--- src/rtl/big_divider.sv ---
// Iterative unsigned restoring divider: N_WIDTH-bit dividend / D_WIDTH-bit divisor, one quotient bit per clock.
// Optional macro DIVIDER_DIVZERO_FLAG_EN adds the div_by_zero port and a one-cycle divide-by-zero shortcut.
module big_divider #(
    parameter int N_WIDTH = 16,
    parameter int D_WIDTH = 8
) (
    input  logic               clock,
    input  logic               reset,
    input  logic               start,
    input  logic [N_WIDTH-1:0] dividend,
    input  logic [D_WIDTH-1:0] divisor,
    output logic [N_WIDTH-1:0] quotient,
    output logic [D_WIDTH-1:0] remainder,
    output logic               busy,
    output logic               done
`ifdef DIVIDER_DIVZERO_FLAG_EN
    ,
    output logic               div_by_zero
`endif
);
    localparam int CNT_W = $clog2(N_WIDTH);

    typedef enum logic [1:0] {S_IDLE, S_RUN, S_DONE} state_t;

    state_t             state_q;
    logic [N_WIDTH-1:0] shreg_q;
    logic [N_WIDTH-1:0] shreg_d;
    logic [D_WIDTH-1:0] d_q;
    logic [D_WIDTH-1:0] r_q;
    logic [D_WIDTH-1:0] r_d;
    logic [CNT_W-1:0]   cnt_q;
    logic [N_WIDTH-1:0] quot_q;
    logic [D_WIDTH-1:0] rem_q;
    logic               busy_q;
    logic               done_q;
    logic [D_WIDTH:0]   r_shift;
    logic               qbit;
`ifdef DIVIDER_DIVZERO_FLAG_EN
    logic               dz_q;
`endif

    // The partial remainder stays below the divisor, so only D_WIDTH bits need storing;
    // the shifted value gets one extra bit for the compare. Dividend bits leave the
    // shift register MSB while quotient bits enter its LSB.
    always_comb begin
        r_shift = {r_q, shreg_q[N_WIDTH-1]};
        qbit    = (r_shift >= {1'b0, d_q});
        r_d     = qbit ? (r_shift[D_WIDTH-1:0] - d_q) : r_shift[D_WIDTH-1:0];
        shreg_d = {shreg_q[N_WIDTH-2:0], qbit};
    end

    always_ff @(posedge clock) begin
        if (!reset) begin
            state_q <= S_IDLE;
            shreg_q <= '0;
            d_q     <= '0;
            r_q     <= '0;
            cnt_q   <= '0;
            quot_q  <= '0;
            rem_q   <= '0;
            busy_q  <= 1'b0;
            done_q  <= 1'b0;
`ifdef DIVIDER_DIVZERO_FLAG_EN
            dz_q    <= 1'b0;
`endif
        end else begin
            case (state_q)
                S_IDLE: begin
                    done_q <= 1'b0;
                    if (start) begin
                        shreg_q <= dividend;
                        d_q     <= divisor;
                        r_q     <= '0;
                        cnt_q   <= '0;
`ifdef DIVIDER_DIVZERO_FLAG_EN
                        dz_q    <= (divisor == '0);
                        if (divisor == '0) begin
                            // Skip iteration: publish the natural all-ones result at once.
                            quot_q  <= '1;
                            rem_q   <= dividend[D_WIDTH-1:0];
                            done_q  <= 1'b1;
                            state_q <= S_DONE;
                        end else begin
                            busy_q  <= 1'b1;
                            state_q <= S_RUN;
                        end
`else
                        busy_q  <= 1'b1;
                        state_q <= S_RUN;
`endif
                    end
                end
                S_RUN: begin
                    shreg_q <= shreg_d;
                    r_q     <= r_d;
                    cnt_q   <= cnt_q + CNT_W'(1);
                    if (cnt_q == CNT_W'(N_WIDTH - 1)) begin
                        quot_q  <= shreg_d;
                        rem_q   <= r_d;
                        busy_q  <= 1'b0;
                        done_q  <= 1'b1;
                        state_q <= S_DONE;
                    end
                end
                S_DONE: begin
                    done_q  <= 1'b0;
                    state_q <= S_IDLE;
                end
                default: begin
                    busy_q  <= 1'b0;
                    done_q  <= 1'b0;
                    state_q <= S_IDLE;
                end
            endcase
        end
    end

    assign quotient  = quot_q;
    assign remainder = rem_q;
    assign busy      = busy_q;
    assign done      = done_q;
`ifdef DIVIDER_DIVZERO_FLAG_EN
    assign div_by_zero = dz_q;
`endif

endmodule
--- config.mk ---
export PLATFORM = asap7
export DESIGN_NAME = big_divider
export DESIGN_NICKNAME = d
export VERILOG_FILES = /design/src/rtl/big_divider.sv
export SDC_FILE = /design/constraint.sdc
export NUM_CORES = 1
export LEC_CHECK = 0
export BUFFER_PORTS_ARGS = -buffer_cell BUFx2_ASAP7_75t_R
export CORE_MARGIN = 2.5
export CORE_UTILIZATION = 50
export CORNER = BC
export CTS_BUF_LIST = BUFx16f_ASAP7_75t_R
export DETAILED_ROUTE_END_ITERATION = 10
export PLACE_DENSITY_LB_ADDON = 0.25
export SLEW_MARGIN = 30
export SYNTH_ARGS = -nofsm -noshare
export SYNTH_HDL_FRONTEND = slang
export SYNTH_SLANG_ARGS = --single-unit
--- constraint.sdc ---
# times in ps, capacitances in fF
create_clock -name clock -period 330 [get_ports clock]
set_input_delay 16.5 -clock clock [delete_from_list [all_inputs] [get_ports clock]]
set_output_delay 16.5 -clock clock [all_outputs]
set_load 3 [all_outputs]
# After elaboration in Yosys (flattened, before gate mapping)
# Index checks and enable logic that the tools add are counted.
dict set report totals {
  register_bits 64
  latch_bits 0
  ram_bits 0
  rom_bits 0
  in_bits 27
  output_inout_bits 26
  wordCells 39
  memories 0
}
dict set report op_classes {
  n_addsub 2
  n_mul 0
  div_mod_pow 0
  n_lt_le_gt_ge 1
  eq_ne 5
  shift 0
  mux 13
  bitwise_logic 1
  n_reduce_logical 8
}
# operator n
set ops {}
lappend ops {{16-bit case mux with 2 select lines} 1}
lappend ops {{16-bit two-way mux} 1}
lappend ops {{8-bit two-way mux} 2}
lappend ops {{8-bit case mux with 2 select lines} 1}
lappend ops {{2-bit AND reduction} 5}
lappend ops {{9-bit by 8-bit greater-or-equal comparator with 1-bit output} 1}
lappend ops {{4-bit case mux with 2 select lines} 1}
lappend ops {{8-bit subtractor} 1}
lappend ops {{4-bit by 1-bit adder with 4-bit output, second input constant} 1}
lappend ops {{4-bit == test, second input constant} 1}
lappend ops {{2-bit two-way mux} 2}
lappend ops {{4-bit two-way mux} 1}
lappend ops {{2-bit inequality test, second input constant} 2}
lappend ops {{2-bit case mux with 2 select lines} 1}
lappend ops {{1-bit case mux with 3 select lines} 1}
lappend ops {{3-bit AND reduction} 1}
lappend ops {{2-bit by 1-bit == test with 1-bit output, second input constant} 1}
lappend ops {{2-bit == test, second input constant} 1}
lappend ops {{2-bit zero test} 1}
lappend ops {{1-bit two-way mux} 2}
lappend ops {{2-bit nonzero test} 1}
lappend ops {{1-bit inverter} 1}

# Depth between registers and ports, before layout
# Gate-level depths: netlist of run 1.
dict set report depth {
  word_depth 3
  depth_mapped 9
  depth_no_buf 9
}

# Least setup slack after synthesis of run 1
# OpenSTA, ideal clock, no wires.
dict set report synth_path {
  kind {register to register}
  start {reg d_q[0]}
  end {reg r_q[6]}
  setup_time_ps 15.4
  arrival_ps 214.0
  required_ps 314.6
  slack_ps 100.6
  path_stages_with_launch 10
  path_buffers 0
  period_less_slack_ps 229.4
  cell_sequence {DFFHQNx1 -> INVx1 -> AND2x2 -> FAx1 -> MAJx2 -> AO221x1 -> OA211x2 -> XNOR2x2 -> AO21x1 -> AO32x1}
}
dict set report synth_between {
  elab_chain_cells 3
  word_cells_on_any_way 4
  classes_between {add/sub: 1; order compare: 1; mux: 2}
}
# element line_no
set synth_rtl {}
lappend synth_rtl {{from (decl)} 28} ;# logic [D_WIDTH-1:0] d_q;
lappend synth_rtl {{from (signal assigned)} 72} ;# d_q <= divisor;
lappend synth_rtl {{8-bit subtractor or 9-bit by 8-bit greater-or-equal comparator with 1-bit output (tied branches)} {48, 47}}
lappend synth_rtl {{8-bit two-way mux (*)} 48} ;# r_d = qbit ? (r_shift[D_WIDTH-1:0] - d_q) : r_shift[D_WIDTH-1:0];
lappend synth_rtl {{8-bit case mux with 2 select lines (*)} 67} ;# case (state_q)
lappend synth_rtl {{to (signal assigned)} 95} ;# r_q <= r_d;
lappend synth_rtl {{to (decl)} 29} ;# logic [D_WIDTH-1:0] r_q;
# Every way passes the cells marked *; elsewhere a longest branch is shown, timed or not.
# A chain may end at the register's enable or synchronous reset.

# Final worst setup path of run 1
dict set report layout_path {
  start {reg d_q[2]}
  end {reg rem_q[7], in the netlist remainder[7]}
}
dict set report layout_between {
  elab_chain_cells 2
  word_cells_on_any_way 3
  classes_between {add/sub: 1; order compare: 1; mux: 1}
}
# element line_no
set layout_rtl {}
lappend layout_rtl {{8-bit subtractor or 9-bit by 8-bit greater-or-equal comparator with 1-bit output (tied branches)} {48, 47}}
lappend layout_rtl {{8-bit two-way mux (*)} 48}
lappend layout_rtl {{to (signal assigned)} 99} ;# rem_q <= r_d;
lappend layout_rtl {{to (decl)} 33} ;# logic [D_WIDTH-1:0] rem_q;
# Marked as above.

==> results.json, run 1 <==
{
  "status": "completed",
  "nFillCells": 500,
  "core_um2": 92.4,
  "synth_area_per_cell_um2": 0.124,
  "finalNetCount": 465,
  "required_ps": 357,
  "ir_drop_mv": 5.44,
  "power.density_mw_per_mm2": 16300,
  "cts_made_buffers": 9,
  "drtIter0Drc": 145,
  "seq_area_frac_synth_pct": 38.5,
  "intPower_uw": 670,
  "diodes": 0,
  "power_frac_seq_pct": 36.4,
  "vias": 3624,
  "p_leak_uw": 0.0367,
  "worstHoldPathType": "input pin to flop",
  "cts_tree": "done",
  "slew_headroom_pct": 56.7,
  "synth_cells": 390,
  "rsz0062_at_grt": "no",
  "drive_gt1_share_pct": 36.7,
  "final-setup-viol-count": 0,
  "cts_setup_buffers": 0,
  "ys_ff_latch": 64,
  "r2r_start": "d_q[2]",
  "hold_ws_ps": 5.61,
  "cpPeakStageDelay_ps": 59,
  "max_freq_mhz": 4080,
  "crit_path_start": "d_q[2]",
  "synthTopCellsByCount": "64 x DFFHQNx1, 61 x INVx1, 41 x AO21x1, 41 x NAND2x1, 35 x OA211x2",
  "worstPathArrival_ps": 272,
  "yosysMostFrequentCell": "DFFHQNx1",
  "fp-row-count": 35,
  "start_util_pct": 52.5,
  "period_needed_ps": 245,
  "syn_nets": 418,
  "hold_buffers": 8,
  "synthToLayoutAreaGrowth_pct": 16.1,
  "synth_top_cell_area_share_pct": 38.5,
  "final_max_slew_viol_count": 0,
  "worstPathMaxFanout": 9,
  "firstDrtPassIters": 4,
  "cts_resized": 0,
  "grt_usage_pct": 5.65,
  "synth_ff_type": "DFFHQNx1",
  "finalWirelength_um": 1040,
  "pre_cts_slack_ps": 84.6,
  "cts-root-buf": "BUFx16f",
  "place_hpwl_um": 715,
  "worstSetupPathType": "flop to flop",
  "io_pins": 53,
  "max-cap-violations": 0,
  "viasPerCell": 7.09,
  "p_clk_share_pct": 42.3,
  "insertion_delay_ps": 38,
  "yosysTopAreaCell": "DFFHQNx1",
  "hold_path_startpoint": "divisor[2]",
  "ant_nets": 0,
  "routedWlPerCell_um": 2.04,
  "io_buffers": 52,
  "gp_congestion": 0.544,
  "grt_max_degree": 57,
  "cts_max_level": 3,
  "p_sw_uw": 248,
  "synth_area_leaders": "DFFHQNx1 38%, OA211x2 8.4%, AO21x1 7.4%, NAND2x1 7.4%, INVx1 5.5%",
  "cts_buffer_depth": 2,
  "grt_pass1_vias": 3365,
  "fp.dieW_um": 14.8,
  "die_h_um": 14.8,
  "clkTransAtPathRegs_ps": 8,
  "final.period_utilization_pct": 74.4,
  "path_cells": "INVx5, AO221x1, AO222x2, AO21x1, NAND2x2, OA21x2, AND4x2",
  "synthArstFlopShare_pct": 0,
  "grt_pass1_wl_um": 1650,
  "yosysWarnings": 1,
  "fin_worst_skew_ps": 3.69,
  "combPwrFrac_pct": 21.3,
  "critPathLaunchType": "flop",
  "tns_ps": 0,
  "worst_path_max_delay_cell": "DFFHQNx1",
  "syn_area_um2": 48.5,
  "cp-end-kind": "flop",
  "hold_violations": 0,
  "grt_overflow": 0,
  "drc": 0,
  "clock_sinks": 64,
  "dieArea_um2": 220,
  "swShare_pct": 27.0,
  "setup_ws_ps": 84.6,
  "ys_types": 35,
  "worst_pin_slew_ps": 139
}
registers in the layout (all words and copies together), names as in the netlist:
signal     cells
shreg_q       16
state_q        2
quotient      16
r_q            8
d_q            8
busy           1
remainder      8
done           1
cnt_q          4
path summary, 6_finish.rpt:
kind / depth (start not counted) / end / slack (ps)
worst max register to register: 7 / remainder[7] / 85
worst max-delay path: 7 / remainder[7] / 85
worst min register to register: 1 / done / 38
worst min-delay path: 3 / d_q[2] / 6
critical path: cells and delay by family, from the launching register on:
family                 cells  cell delay [ps]
AO/OA/AOI/OAI              4              113
flip-flops                 1               59
AND/OR/NAND/NOR            2               48
buffers and inverters      1               12
final cells by class:
cell class              instances  area (um2)  area share (%)
multi-input cells             235        24.8            44.1
flip-flops and latches         64        18.7            33.1
repair buffers                 63        4.64            8.23
clock buffers                   9        2.89            5.13
inverters                      64        2.89            5.13
well taps                      70        2.04            3.63
clock inverters                 6       0.350           0.621
cell families (layout without fill, tap and decap cells):
family | count (synthesis) | after routing | synth area share [%]
AOI/OAI and AO/OA | 121 | 121 | 28.0
and+or+nand+nor | 99 | 99 | 18.2
buffers and inverters | 91 | 142 | 10.3
DFF | 64 | 64 | 38.5
xor gates and xnor gates | 10 | 10 | 3.46
adders and majority gates | 5 | 5 | 1.50
power groups by stage:
stage	logic [uW]	registers, uW	clock network, uW
after floorplan	180	337	0
after global placement	191	340	0
after CTS	195	335	390
after detailed placement	192	341	0
final	196	334	388
after global routing	204	335	400
layer usage:
| layer | part of all wire (%) | routed length, um | GRT usage, % | up-vias |
|---|---|---|---|---|
| M6 | 0 | 0 | 0 | 0 |
| M4 | 10 | 106 | 2.57 | 43 |
| M3 | 46 | 477 | 10.6 | 210 |
| M1 | - | - | - | 1430 |
| M2 | 38 | 392 | 11.8 | 1941 |
| M5 | 6.2 | 64 | 2.69 | 0 |
| M7 | 0 | 0 | 0 | - |
cell usage in the layout (no fill, tap or decap), drive strengths merged:
cell | Yosys | final
OAI21 | 1 | 1
AOI221 | 2 | 2
AND4 | 2 | 2
AO22 | 9 | 9
OA222 | 2 | 2
AO31 | 1 | 1
AO221 | 4 | 4
OR3 | 7 | 7
AO21 | 41 | 41
XNOR2 | 9 | 9
AO222 | 3 | 3
INV | 64 | 70
DFFHQN | 64 | 64
BUF | 27 | 72
AND3 | 26 | 26
FA | 1 | 1
NOR2 | 1 | 1
AOI21 | 1 | 1
OA21 | 12 | 12
XOR2 | 1 | 1
NAND2 | 42 | 42
OA211 | 35 | 35
AND2 | 15 | 15
MAJ | 4 | 4
AO32 | 10 | 10
OR2 | 2 | 2
OR5 | 2 | 2
OR4 | 2 | 2
through the flow:
stage | area (um2) | cells | power (uW) | util [%]
after floorplan | 48.5 | 390 | 517 | -
after global placement | 52.5 | 488 | 531 | 56.8
after detailed placement | 52.5 | 488 | 533 | 56.8
after CTS | 56.3 | 511 | 920 | 61.0
after global routing | 56.3 | 511 | 940 | 61.0
final | 56.3 | 511 | 919 | 61.0
Note: power is estimated with default switching activity, not from simulation.
==> run 2, diff against run 1 <==
Settings changed: ABC_AREA set to 1.
Clock period 330 ps to 230 ps, I/O delays scaled along.
==> results.json, run 2 <==
{
  "route.m3.wl_um": 449,
  "required_ps": 253,
  "slew_headroom_pct": 67.3,
  "final_max_slew_viol_count": 0,
  "wl_m2_um": 431,
  "fin_worst_skew_ps": 4.08,
  "layout_common_cells": "71 x INVx1, 68 x BUFx2, 64 x DFFHQNx1, 61 x OA21x2, 31 x AO21x1",
  "ir_drop_mv": 9.77,
  "p_sw_uw": 588,
  "max_freq_mhz": 4660,
  "clkTransAtPathRegs_ps": 9,
  "synth_ff_type": "DFFHQNx1",
  "insertion_delay_ps": 38,
  "final-setup-viol-count": 0,
  "path_cells": "XOR2x1, NOR2x2, INVx3, NOR2x2, AOI21x1, OAI21x1, BUFx6f, NOR2x1, AOI21x1, OAI21x1",
  "clock_sinks": 64,
  "tns_ps": 0,
  "ant_nets": 0,
  "start_util_pct": 52.6,
  "io_buffers": 52,
  "synth_cells": 398,
  "synthToLayoutAreaGrowth_pct": 21.4,
  "cts_setup_buffers": 0,
  "cts-root-buf": "BUFx16f",
  "intPower_uw": 1080,
  "cts_buffer_depth": 2,
  "cts_tree": "done",
  "worst_path_max_delay_cell": "DFFHQNx1",
  "rsz0062_at_grt": "no",
  "die_h_um": 14.9,
  "max-cap-violations": 0,
  "viasPerCell": 6.42,
  "cpPeakStageDelay_ps": 50,
  "grt_usage_pct": 5.57,
  "drc": 0,
  "place_hpwl_um": 759,
  "diodes": 0,
  "worst_pin_slew_ps": 105,
  "worstPathMaxFanout": 18,
  "grt_max_degree": 34,
  "seq_area_frac_synth_pct": 38.2,
  "synth_area_per_cell_um2": 0.123,
  "synthArstFlopShare_pct": 0,
  "cts_max_level": 3,
  "place_inst": 512,
  "synthTopCellsByCount": "71 x INVx1, 64 x DFFHQNx1, 61 x OA21x2",
  "fp.dieW_um": 14.9,
  "grt_overflow": 0,
  "cp-end-kind": "flop",
  "finalNetCount": 497,
  "status": "completed",
  "worstPathArrival_ps": 237,
  "io_pins": 53,
  "grt_pass1_wl_um": 1630,
  "yosysWarnings": 1,
  "period_needed_ps": 215,
  "power.density_mw_per_mm2": 28200,
  "cp_top_family": "flip-flops",
  "stdcell_area_um2": 59.3,
  "dieArea_um2": 222,
  "cp_num_buf_inv": 2,
  "swShare_pct": 35.2,
  "ys_ff_latch": 64,
  "worstSetupPathType": "flop to flop",
  "cts_resized": 0,
  "finalWirelength_um": 1020,
  "gp_congestion": 0.533,
  "fin_cells": 544,
  "fp-row-count": 35,
  "worstHoldPathType": "input pin to flop",
  "drtIter0Drc": 99,
  "synth_top_cell_area_share_pct": 38.2,
  "p_leak_uw": 0.0385,
  "p_clk_share_pct": 35.9,
  "dr_wl_m4_um": 80,
  "synth_area_leaders": "DFFHQNx1 38%, OA21x2 13%, INVx1 6.4%, AOI21x1 5.7%, AO21x1 5.5%",
  "hold_violations": 0,
  "yosysTopAreaCell": "DFFHQNx1",
  "grt_pass1_vias": 3300,
  "power_uw": 1670,
  "mostFrequentLayoutCell": "INVx1",
  "critPathLaunchType": "flop",
  "routedWlPerCell_um": 1.88,
  "core_um2": 92.9,
  "final.period_utilization_pct": 93.3,
  "vias": 3491,
  "firstDrtPassIters": 4,
  "placed_cell_area_um2": 54.2,
  "drive_gt1_share_pct": 40.1,
  "cts_made_buffers": 9,
  "ys_types": 29,
  "power_frac_seq_pct": 30.0,
  "syn_nets": 426,
  "combPwrFrac_pct": 34.1,
  "yosysMostFrequentCell": "INVx1",
  "syn_area_um2": 48.9
}
run 2: changes by cell type after synthesis, sizes merged, moves of 7 or more:
cell   delta
AND3      -8
AO21     -10
AO32      -9
AOI21    +23
BUF      -10
INV      +13
NAND2    -21
NOR2     +26
OA21     +49
OA211    -32
OAI21    +15
XOR2      +7
run 2: worst paths after layout:
path / cells past startpoint / startpoint / slack [ps] / endpoint
max: 10 / d_q[4] / 15 / r_q[1]
min: 3 / divisor[0] / 2 / d_q[0]
max reg2reg: 10 / d_q[4] / 15 / r_q[1]
min reg2reg: 2 / done / 46 / done
run 2: metrics by stage:
step                      hold slack (ps)  utilization [%]  worst slack [ps]
final                                1.78             63.9              15.4
after global routing                 1.21             63.9              7.59
after CTS                           0.718             63.8              16.1
after detailed placement             25.9             58.4              19.2
after global placement               25.6             58.4              22.4
after floorplan                      14.1                -              17.4
run 2: power groups by stage:
stage	Sequential, uW	Clock, uW	Combinational (uW)
2_1_floorplan	507	0	510
3_3_place_gp	510	0	558
3_5_place_dp	511	0	562
4_1_cts	501	603	570
5_1_grt	502	618	598
6_report	500	600	570
run 2: layer usage:
metal | part of all wire, % | GRT usage, %
M2 | 42 | 13.1
M3 | 44 | 9.70
M4 | 7.8 | 2.01
M5 | 5.9 | 2.53
M6 | 0 | 0
M7 | 0 | 0
run 2: timing repair:
action,4_1_cts,5_1_grt
hold buffers,15,1
setup endpoints to repair,0,0
endpoints found under the hold margin,9,1
run 2: kinds of logic after synthesis:
logic type | count (synthesis) | share of synthesized area (%)
fa+ha+maj | 1 | 0.418
buf+inv | 94 | 9.93
simple gates | 77 | 14.6
xor+xnor | 14 | 4.68
compound gates | 148 | 32.1
flops | 64 | 38.2
run 2: area by class of cell:
| type | instances | area, um2 |
|---|---|---|
| inverter | 77 | 3.47 |
| fill | 514 | 33.5 |
| tap | 70 | 2.04 |
| sequential | 64 | 18.7 |
| clock inverter | 7 | 1.06 |
| timing repair buffer | 77 | 5.86 |
| multi-input combinational | 240 | 25.4 |
| clock buffer | 9 | 2.89 |
run 2: tightest hold or removal path, delay by kind of cell:
| kind | cells | cell delay (ps) |
|---|---|---|
| AO/OA/AOI/OAI | 1 | 13 |
| buffers and inverters | 2 | 23 |
